===== src/rtl/rast_pkg.sv =====
// Shared rasterizer types: fragment (position + color) and per-beat lane bundle.
package rast_pkg;

  localparam int SIGFIG = 24;
  localparam int RADIX  = 10;
  localparam int AXIS   = 3;
  localparam int COLORS = 3;
  localparam int LANES  = 4;
  localparam int LANE_W = (LANES > 1) ? $clog2(LANES) : 1;

  typedef logic signed [SIGFIG-1:0] coord_t;
  typedef logic        [SIGFIG-1:0] color_t;

  typedef struct packed {
    coord_t [AXIS-1:0]   pos;
    color_t [COLORS-1:0] col;
  } frag_t;

  typedef struct packed {
    frag_t [LANES-1:0] frag;
    logic  [LANES-1:0] mask;
  } beat_t;

  function automatic logic [LANE_W:0] lane_count(input logic [LANES-1:0] mask);
    logic [LANE_W:0] n;
    n = '0;
    for (int i = 0; i < LANES; i++) begin
      n = n + {{LANE_W{1'b0}}, mask[i]};
    end
    return n;
  endfunction

endpackage


===== src/rtl/frag_serializer_if.sv =====
// Beat-in / fragment-out bus of the fragment serializer; both stalls are active low.
interface frag_serializer_if;
  import rast_pkg::*;

  coord_t [LANES-1:0][AXIS-1:0]   hit_R18S;
  color_t [LANES-1:0][COLORS-1:0] color_R18U;
  logic   [LANES-1:0]             hit_valid_R18H;
  logic                           halt_RnnnnL;

  coord_t [AXIS-1:0]              hit_R19S;
  color_t [COLORS-1:0]            color_R19U;
  logic                           hit_valid_R19H;
  logic                           halt_R19L;

  modport master (
    output hit_R18S, color_R18U, hit_valid_R18H, halt_R19L,
    input  halt_RnnnnL, hit_R19S, color_R19U, hit_valid_R19H
  );

  modport slave (
    input  hit_R18S, color_R18U, hit_valid_R18H, halt_R19L,
    output halt_RnnnnL, hit_R19S, color_R19U, hit_valid_R19H
  );

endinterface


===== src/rtl/frag_serializer_lane_pick.sv =====
// Lowest-set-bit priority encoder: index of the first remaining lane plus a found flag.
module frag_lane_pick #(
  parameter  int LANES = 4,
  localparam int IW    = (LANES > 1) ? $clog2(LANES) : 1
) (
  input  logic [LANES-1:0] mask_i,
  output logic [IW-1:0]    idx_o,
  output logic             found_o
);

  // Scan from the top so the lowest set bit is the last one written.
  always_comb begin
    idx_o   = {IW{1'b0}};
    found_o = 1'b0;
    for (int i = LANES - 1; i >= 0; i--) begin
      idx_o   = mask_i[i] ? IW'(i) : idx_o;
      found_o = found_o | mask_i[i];
    end
  end

endmodule


===== src/rtl/frag_serializer.sv =====
// Buffers multi-lane hit beats and emits them one fragment per cycle, lane order preserved.
// Optional FRAG_SERIALIZER_STATS_EN adds free-running in/out/stall fragment counters.
module frag_serializer
  import rast_pkg::*;
#(
  parameter int SIGFIG = rast_pkg::SIGFIG,
  parameter int RADIX  = rast_pkg::RADIX,
  parameter int AXIS   = rast_pkg::AXIS,
  parameter int COLORS = rast_pkg::COLORS,
  parameter int LANES  = rast_pkg::LANES,
  parameter int DEPTH  = 4
) (
  input  logic                 clk,
  input  logic                 rst,
  frag_serializer_if.slave     bus_if
`ifdef FRAG_SERIALIZER_STATS_EN
  ,
  output logic [31:0]          frags_in_R19U,
  output logic [31:0]          frags_out_R19U,
  output logic [31:0]          stall_R19U
`endif
);

  localparam int PW = $clog2(DEPTH);
  localparam int CW = PW + 1;
  localparam int IW = (LANES > 1) ? $clog2(LANES) : 1;
  localparam logic [CW-1:0] FULL_C = CW'(DEPTH);

  // Storage types come from rast_pkg, so the widths must agree with it.
  if (SIGFIG != rast_pkg::SIGFIG || RADIX != rast_pkg::RADIX || AXIS != rast_pkg::AXIS ||
      COLORS != rast_pkg::COLORS || LANES != rast_pkg::LANES ||
      DEPTH < 2 || (DEPTH & (DEPTH - 1)) != 0) begin : g_cfg_err
    $error("frag_serializer: parameters disagree with rast_pkg or DEPTH not a power of two");
  end

  frag_t [LANES-1:0] data_q [DEPTH];
  logic  [LANES-1:0] mask_q [DEPTH];
  logic  [PW-1:0]    wr_ptr_q, rd_ptr_q;
  logic  [CW-1:0]    count_q, count_d;

  beat_t             in_beat_s;
  logic  [LANES-1:0] head_mask_s, rest_mask_s;
  logic  [IW-1:0]    lane_idx_s;
  logic              lane_found_s;
  logic              out_valid_s, accept_s, xfer_s, pop_s;

  frag_lane_pick #(.LANES(LANES)) u_pick (
    .mask_i  (head_mask_s),
    .idx_o   (lane_idx_s),
    .found_o (lane_found_s)
  );

  // Gather the incoming lanes into one beat record.
  always_comb begin
    in_beat_s      = '0;
    in_beat_s.mask = bus_if.hit_valid_R18H;
    for (int l = 0; l < LANES; l++) begin
      in_beat_s.frag[l].pos = bus_if.hit_R18S[l];
      in_beat_s.frag[l].col = bus_if.color_R18U[l];
    end
  end

  // Handshake decode; fullness is judged on the registered count only.
  always_comb begin
    head_mask_s = mask_q[rd_ptr_q];
    out_valid_s = (count_q != {CW{1'b0}}) && lane_found_s;
    accept_s    = (count_q < FULL_C) && (|bus_if.hit_valid_R18H);
    xfer_s      = out_valid_s && bus_if.halt_R19L;
    rest_mask_s = head_mask_s & ~(LANES'(1'b1) << lane_idx_s);
    pop_s       = xfer_s && (rest_mask_s == {LANES{1'b0}});
    if (accept_s && !pop_s) begin
      count_d = count_q + CW'(1'b1);
    end else if (pop_s && !accept_s) begin
      count_d = count_q - CW'(1'b1);
    end else begin
      count_d = count_q;
    end
  end

  assign bus_if.halt_RnnnnL    = (count_q < FULL_C);
  assign bus_if.hit_valid_R19H = out_valid_s;
  assign bus_if.hit_R19S       = data_q[rd_ptr_q][lane_idx_s].pos;
  assign bus_if.color_R19U     = data_q[rd_ptr_q][lane_idx_s].col;

  // Payload storage needs no reset: it is only observed through a live mask.
  always_ff @(posedge clk) begin
    if (accept_s && !rst) begin
      data_q[wr_ptr_q] <= in_beat_s.frag;
    end
  end

  // Pointers, occupancy and per-entry remaining-lane masks.
  always_ff @(posedge clk) begin
    if (rst) begin
      wr_ptr_q <= {PW{1'b0}};
      rd_ptr_q <= {PW{1'b0}};
      count_q  <= {CW{1'b0}};
      for (int e = 0; e < DEPTH; e++) begin
        mask_q[e] <= {LANES{1'b0}};
      end
    end else begin
      if (accept_s) begin
        mask_q[wr_ptr_q] <= in_beat_s.mask;
        wr_ptr_q         <= wr_ptr_q + PW'(1'b1);
      end
      if (xfer_s) begin
        mask_q[rd_ptr_q] <= rest_mask_s;
      end
      if (pop_s) begin
        rd_ptr_q <= rd_ptr_q + PW'(1'b1);
      end
      count_q <= count_d;
    end
  end

`ifdef FRAG_SERIALIZER_STATS_EN
  // Free-running statistics, wrapping at 2^32.
  always_ff @(posedge clk) begin
    if (rst) begin
      frags_in_R19U  <= 32'd0;
      frags_out_R19U <= 32'd0;
      stall_R19U     <= 32'd0;
    end else begin
      if (accept_s) begin
        frags_in_R19U <= frags_in_R19U + 32'(lane_count(bus_if.hit_valid_R18H));
      end
      if (xfer_s) begin
        frags_out_R19U <= frags_out_R19U + 32'd1;
      end
      if (out_valid_s && !bus_if.halt_R19L) begin
        stall_R19U <= stall_R19U + 32'd1;
      end
    end
  end
`endif

endmodule

===== src/flat_wrapper.sv =====
// flat-port wrapper written by rule: the top's interface ports become plain ports
module frag_serializer_flat import rast_pkg::*;
#(
  parameter int SIGFIG = rast_pkg::SIGFIG,
  parameter int RADIX  = rast_pkg::RADIX,
  parameter int AXIS   = rast_pkg::AXIS,
  parameter int COLORS = rast_pkg::COLORS,
  parameter int LANES  = rast_pkg::LANES,
  parameter int DEPTH  = 4
)
  (clk, rst, bus_if_hit_R18S, bus_if_color_R18U, bus_if_hit_valid_R18H, bus_if_halt_R19L, bus_if_halt_RnnnnL, bus_if_hit_R19S, bus_if_color_R19U, bus_if_hit_valid_R19H);
  frag_serializer_if bus_if_i ();
  input  logic clk;
  input  logic rst;
  input wire logic [$bits(bus_if_i.hit_R18S)-1:0] bus_if_hit_R18S;
  input wire logic [$bits(bus_if_i.color_R18U)-1:0] bus_if_color_R18U;
  input wire logic [$bits(bus_if_i.hit_valid_R18H)-1:0] bus_if_hit_valid_R18H;
  input wire logic [$bits(bus_if_i.halt_R19L)-1:0] bus_if_halt_R19L;
  output wire logic [$bits(bus_if_i.halt_RnnnnL)-1:0] bus_if_halt_RnnnnL;
  output wire logic [$bits(bus_if_i.hit_R19S)-1:0] bus_if_hit_R19S;
  output wire logic [$bits(bus_if_i.color_R19U)-1:0] bus_if_color_R19U;
  output wire logic [$bits(bus_if_i.hit_valid_R19H)-1:0] bus_if_hit_valid_R19H;
  assign bus_if_i.hit_R18S = bus_if_hit_R18S;
  assign bus_if_i.color_R18U = bus_if_color_R18U;
  assign bus_if_i.hit_valid_R18H = bus_if_hit_valid_R18H;
  assign bus_if_i.halt_R19L = bus_if_halt_R19L;
  assign bus_if_halt_RnnnnL = bus_if_i.halt_RnnnnL;
  assign bus_if_hit_R19S = bus_if_i.hit_R19S;
  assign bus_if_color_R19U = bus_if_i.color_R19U;
  assign bus_if_hit_valid_R19H = bus_if_i.hit_valid_R19H;
  frag_serializer #(.SIGFIG(SIGFIG), .RADIX(RADIX), .AXIS(AXIS), .COLORS(COLORS), .LANES(LANES), .DEPTH(DEPTH)) u_core (.clk(clk), .rst(rst), .bus_if(bus_if_i));
endmodule

===== config.mk =====
export PLATFORM = ihp-sg13g2
export DESIGN_NAME = frag_serializer_flat
export DESIGN_NICKNAME = d
export VERILOG_FILES = /design/src/rtl/rast_pkg.sv /design/src/rtl/frag_serializer_if.sv /design/src/rtl/frag_serializer_lane_pick.sv /design/src/rtl/frag_serializer.sv /design/src/flat_wrapper.sv
export SDC_FILE = /design/constraint.sdc
export NUM_CORES = 2
export LEC_CHECK = 0
export ABC_CLOCK_PERIOD_IN_PS = 2710
export BUFFER_PORTS_ARGS = -buffer_cell sg13g2_buf_2
export CORE_UTILIZATION = 53
export DETAILED_ROUTE_END_ITERATION = 8
export PLACE_DENSITY = 0.73
export SYNTH_ARGS = -nofsm -noshare
export SYNTH_HDL_FRONTEND = slang
export SYNTH_HIERARCHICAL = 1
export SYNTH_SLANG_ARGS = --single-unit

===== constraint.sdc =====
create_clock -name clk -period 2.71 [get_ports clk]
set_input_delay 0.4065 -clock clk [delete_from_list [all_inputs] [get_ports clk]]
set_output_delay 0.4065 -clock clk [all_outputs]
set_load 0.02 [all_outputs]

Word level (Yosys, flattened, before mapping):

Memory sizes are Yosys's and may differ from the RTL's. A register that Yosys moved wholly into a read port is not among the register bits.
Index checks and enable logic that the tools add are counted.

* memories: 2
* memory bits (read-only): 0
* bits in registers: 7
* input port bits: 583
* bits in writable memories: 2320
* bits in latches: 0
* logic and storage cells: 61

Memory list
* u_core.data_q: words 4, width 576, rd ports 1, clocked after memory_dff 1, wr ports 1, RTL line frag_serializer.sv:36 `frag_t [LANES-1:0] data_q [DEPTH];`
* u_core.mask_q: words 4, width 4, rd ports 1, clocked after memory_dff 1, wr ports 4, RTL line frag_serializer.sv:37 `logic [LANES-1:0] mask_q [DEPTH];`

* eq/ne operators: 0
* divide/modulo/power cells: 0
* shift-type cells: 1
* bitwise gates (word level): 5
* reductions and logical operators: 16
* multiply operators: 0
* order comparisons: 2
* add/subtract/negate cells: 4
* muxes and demuxes: 28

Operators with widths (number)
* $bmux W144 S2: 1
* $mux W144: 1
* $mux W2: 10
* $mux W1: 12
* $reduce_or A4 Y1: 3
* $mux W4: 2
* $logic_and A1 B1 Y1: 7
* $mux W3: 2
* $add A2 B1 Y2 const B: 2
* $and A4 B4 Y4: 1
* $logic_not A4 Y1: 1
* $not A4 Y4: 1
* $shl A1 B2 Y4 const A: 1
* $add A3 B1 Y3 const B: 1
* $logic_not A1 Y1: 3
* $lt A2 B3 Y1 const B: 1
* $lt A3 B3 Y1 const B: 1
* $or A1 B1 Y1: 3
* $reduce_bool A3 Y1: 1
* $sub A3 B1 Y3 const B: 1
* $reduce_bool A2 Y1: 1

Logic depth before layout (Yosys ltp):

* depth in word-level cells: 12
* depth in mapped cells: 14

Cells and area by module:

The synthesis kept the hierarchy.

By module, submodules not included
* frag_serializer: times used 1, area each 197925.6 um2, cells an instance 6560
* frag_lane_pick: times used 1, area each 61.7 um2, cells an instance 6

Least setup slack after synthesis:

Ideal clock, no wire load.

* path type: flip-flop to output port
* from: register with a tool-made name
* to: output bus_if_hit_R19S[31]
* data required time: 2.304 ns
* path slack: 0.626 ns
* cell stages (with the launch flop): 11
* buffers on the path: 6
* arrival: 1.677 ns
* cell sequence: dfrbpq_1 buf_4 buf_1 mux2_1 nand2b_1 a21oi_2 buf_1 buf_2 buf_2 buf_2 mux4_1

RTL lines
* end, declared: RTL line flat_wrapper.sv:20 `output wire logic [$bits(bus_if_i.hit_R19S)-1:0] bus_if_hit_R19S;`

==> metrics.txt <==
# TYPE chip_impl_metric gauge
chip_impl_info{name="run_status",value="finished, violations left"} 1
chip_impl_info{name="violations",value="max-fanout violations"} 1
chip_impl_metric{name="ff_latch_area",unit="mm2"} 0.114
chip_impl_metric{name="grt_pass1_wl",unit="mm"} 552
chip_impl_info{name="worst_path_most_repeated_cell",value="buf_8"} 1
chip_impl_info{name="hp-start",value="bus_if_hit_R18S[167]"} 1
chip_impl_metric{name="pins_over_their_fanout_limit",unit=""} 1
chip_impl_metric{name="gp_routability_congestion",unit=""} 0.528
chip_impl_metric{name="die-width",unit="um"} 646
chip_impl_info{name="path_delay_family",value="multiplexers"} 1
chip_impl_metric{name="worst_rel_slew_slack",unit=""} 0.839
chip_impl_metric{name="worst_pin_slew",unit="ps"} 402
chip_impl_metric{name="clk_pin_slew_worst_paths",unit="ps"} 30
chip_impl_metric{name="fraction_of_layout_cells_with_a_size_suffix_above_1",unit=""} 0.144
chip_impl_metric{name="largest_net_degree_at_the_start_of_global_routing",unit=""} 17
chip_impl_metric{name="post_drt_wl_per_cell",unit="um"} 36.4
chip_impl_metric{name="worst_slack",unit="ps"} 231
chip_impl_metric{name="die-area",unit="mm2"} 0.418
chip_impl_metric{name="route.detailed.drc",unit=""} 0
chip_impl_metric{name="dr_total_vias",unit=""} 61100
chip_impl_metric{name="io_buffers",unit=""} 728
chip_impl_metric{name="dpl_wire_length",unit="mm"} 284
chip_impl_metric{name="synthesis.area_per_instance",unit="um2"} 30.2
chip_impl_metric{name="grt-ovfl-total",unit=""} 0
chip_impl_metric{name="final_nets",unit=""} 10800
chip_impl_info{name="worstSetupPathType",value="reg2out"} 1
chip_impl_metric{name="grt_usage",unit=""} 0.112
chip_impl_metric{name="area_growth_syn_to_layout",unit="%"} 22.8
chip_impl_metric{name="worst_setup_slack_post_dpl",unit="ps"} 275
chip_impl_info{name="worstSetupEndpointType",value="output port"} 1
chip_impl_metric{name="static_leakage_power",unit="nW"} 10200
chip_impl_metric{name="drt-total-wl",unit="mm"} 374
chip_impl_info{name="cts_tree",value="done"} 1
chip_impl_metric{name="yosysUniqueCellTypes",unit=""} 31
chip_impl_metric{name="critPathMaxFanout",unit=""} 8
chip_impl_metric{name="initial_utilization",unit=""} 0.533
chip_impl_metric{name="max_freq",unit="MHz"} 403
chip_impl_metric{name="first_global_vias",unit=""} 69200
chip_impl_metric{name="cts.sinks",unit=""} 2329
chip_impl_metric{name="rrSetupSlack",unit="ps"} 630
chip_impl_metric{name="initialDrtViolationCount",unit=""} 2447
chip_impl_info{name="clock-root-buffer",value="buf_16"} 1
chip_impl_metric{name="setup_viol",unit=""} 0
chip_impl_metric{name="layout_min_cycle_time",unit="ps"} 2480
chip_impl_info{name="crit_chain",value="mux2_1, mux2_1, nand2b_1, a21oi_2, buf_8, buf_8, buf_8, mux4_1, buf_2"} 1
chip_impl_metric{name="fill_cells",unit=""} 15500
chip_impl_metric{name="worst_path_largest_cell_delay",unit="ps"} 310
chip_impl_metric{name="placementRows",unit=""} 161
chip_impl_metric{name="p_total",unit="mW"} 149
chip_impl_metric{name="clock_path_buffers",unit=""} 4
chip_impl_metric{name="postRouteAntennaNets",unit=""} 0
chip_impl_metric{name="vdd_ir_drop_max",unit="V"} 0.0109
chip_impl_metric{name="required",unit="ps"} 2300
chip_impl_info{name="kind_of_start_point_of_the_critical_path",value="flop"} 1
chip_impl_metric{name="antenna_found_initial",unit=""} 17
chip_impl_metric{name="critPathBufInv",unit=""} 4
chip_impl_metric{name="synth.yosys.seq_area_share",unit=""} 0.576
chip_impl_metric{name="pwr_density_cell",unit="mW/mm2"} 611
chip_impl_metric{name="worstPathArrival",unit="ps"} 2070
chip_impl_metric{name="clock_latency",unit="ps"} 470
chip_impl_metric{name="area_of_the_multi_input_gates",unit="mm2"} 0.0708
chip_impl_info{name="crit_slowest_cell",value="mux4_1"} 1
chip_impl_info{name="holdCritPathClass",value="in2reg"} 1
chip_impl_metric{name="boundaryPins",unit=""} 729
chip_impl_metric{name="ys_ff_latch",unit=""} 2329
chip_impl_metric{name="coreArea",unit="mm2"} 0.372
chip_impl_metric{name="hold_violations",unit=""} 0
chip_impl_metric{name="cts_buffers",unit=""} 373
chip_impl_metric{name="worst_clock_skew",unit="ps"} 16.9
chip_impl_metric{name="synthCells",unit=""} 6566
chip_impl_metric{name="vias_per_cell",unit=""} 5.95
chip_impl_metric{name="drv_slew",unit=""} 0
chip_impl_metric{name="synth-warning-count",unit=""} 5
chip_impl_metric{name="layoutNonFillerInstCount",unit=""} 10300
chip_impl_metric{name="firstDrtPassIters",unit=""} 5
chip_impl_info{name="rsz0062_at_grt",value="yes"} 1
chip_impl_metric{name="die_h",unit="um"} 646
chip_impl_metric{name="nWellTaps",unit=""} 0
chip_impl_metric{name="synth.cell_area",unit="mm2"} 0.198
chip_impl_metric{name="cts_max_level",unit=""} 6
chip_impl_metric{name="drv_cap",unit=""} 0
chip_impl_metric{name="finalCritPeriodShare",unit=""} 0.915
chip_impl_metric{name="placed_cells",unit=""} 9322
==> through the flow <==
stage	instance area (um2)	hold slack, ps	util	TNS (ps)
6_report	243000	168	0.654	0
5_1_grt	243000	11.9	0.654	-38.7
4_1_cts	243000	0.0316	0.653	-0.246
3_5_place_dp	215000	309	0.579	0
3_3_place_gp	215000	308	0.579	0
2_1_floorplan	215000	298	-	0
==> worst reg2reg max path, stage by stage (launching register included) <==
cell	delay, ps
dfrbpq_2	230
mux2_1	200
mux2_2	180
nor3_2	170
buf_8	150
buf_1	110
mux4_1	260
nor3_2	130
o21ai_1	230
nand3b_1	170
a21oi_1	130
==> where the power goes <==
group | internal, mW | switching [mW]
combinational | 24.8 | 15.8
clock | 21.6 | 10.6
sequential | 69.8 | 6.03
total | 116 | 32.4
==> state kept, by name, indices dropped and copies added, names as in the netlist, named ones only <==
register and flops:
u_core/count_q 3, u_core/data_q 2304, u_core/mask_q 16, u_core/rd_ptr_q 2, u_core/wr_ptr_q 2
==> worst paths after layout <==
kind,end,depth (start not counted)
max,bus_if_hit_R19S[33],9
min,u_core/data_q[0][383],2
max reg2reg,u_core/rd_ptr_q[1],10
min reg2reg,u_core/data_q[0][79],1
==> cell usage after synthesis (all sizes together) <==
library cell,instances,area share
dfrbpq,2329,0.58
mux2,2314,0.21
buf,1045,0.065
mux4,724,0.14
nand2,23,0.00084
o21ai,23,0.0011
inv,20,0.00055
a21oi,18,0.00088
nor3,17,0.00082
nor2,12,0.00048
nor4,10,0.00060
or2,6,0.00027
nand3b,5,0.00032
xnor2,5,0.00037
and2,4,0.00019
nand2b,3,0.00014
nor2b,2,0.000092
or3,2,0.00013
and4,1,0.000073
nand3,1,0.000046
or4,1,0.000073
tiehi,1,0.000037
==> cells by family after synthesis <==
kind of cell | synth area share
simple gates | 0.00408
xor+xnor | 0.000367
flops | 0.576
compound gates | 0.00193
buf+inv | 0.0659
other cells | 0.0000367
mux | 0.351
==> layout make-up <==
class | count | share of cell area
Antenna cell | 2 | 0.0000448
Timing Repair Buffer | 2014 | 0.0940
Multi-Input combinational cell | 3171 | 0.291
Inverter | 20 | 0.000448
Clock buffer | 402 | 0.0750
Sequential cell | 2329 | 0.469
Clock inverter | 1 | 0.0000224
Tie cell | 2329 | 0.0695
==> timing repair <==
| action | in CTS | in global routing |
|---|---|---|
| hold endpoints to repair | 1866 | 1 |
| hold buffers | 526 | 1 |
| pin swaps | 1 | 2 |
| endpoints found under the setup margin | 143 | 108 |
| cloned | 0 | 0 |
| setup buffers | 2 | 12 |
| gates resized for setup | 145 | 68 |
==> layer usage <==
metal	global-route usage	share of wire	routed length (um)
Metal2	0.270	0.54	204000
Metal3	0.184	0.45	167000
Metal4	0.000849	0.0087	3260
Metal5	0	0.00072	270
==> layout by cell type (no fill, tap or decap), types with 5 or more instances in the layout <==
master,n
nor2_1,10
or2_1,6
a21oi_1,16
buf_8,59
mux4_1,724
buf_1,418
inv_1,21
dfrbpq_1,2327
nand3b_1,5
mux2_1,2313
o21ai_1,23
tiehi,2329
buf_4,82
nand2_1,23
xnor2_1,5
buf_2,922
buf_16,408
nor4_1,9
dlygate4sd3_1,527
nor3_1,15
No activity file was read; power rests on OpenSTA's default activity.
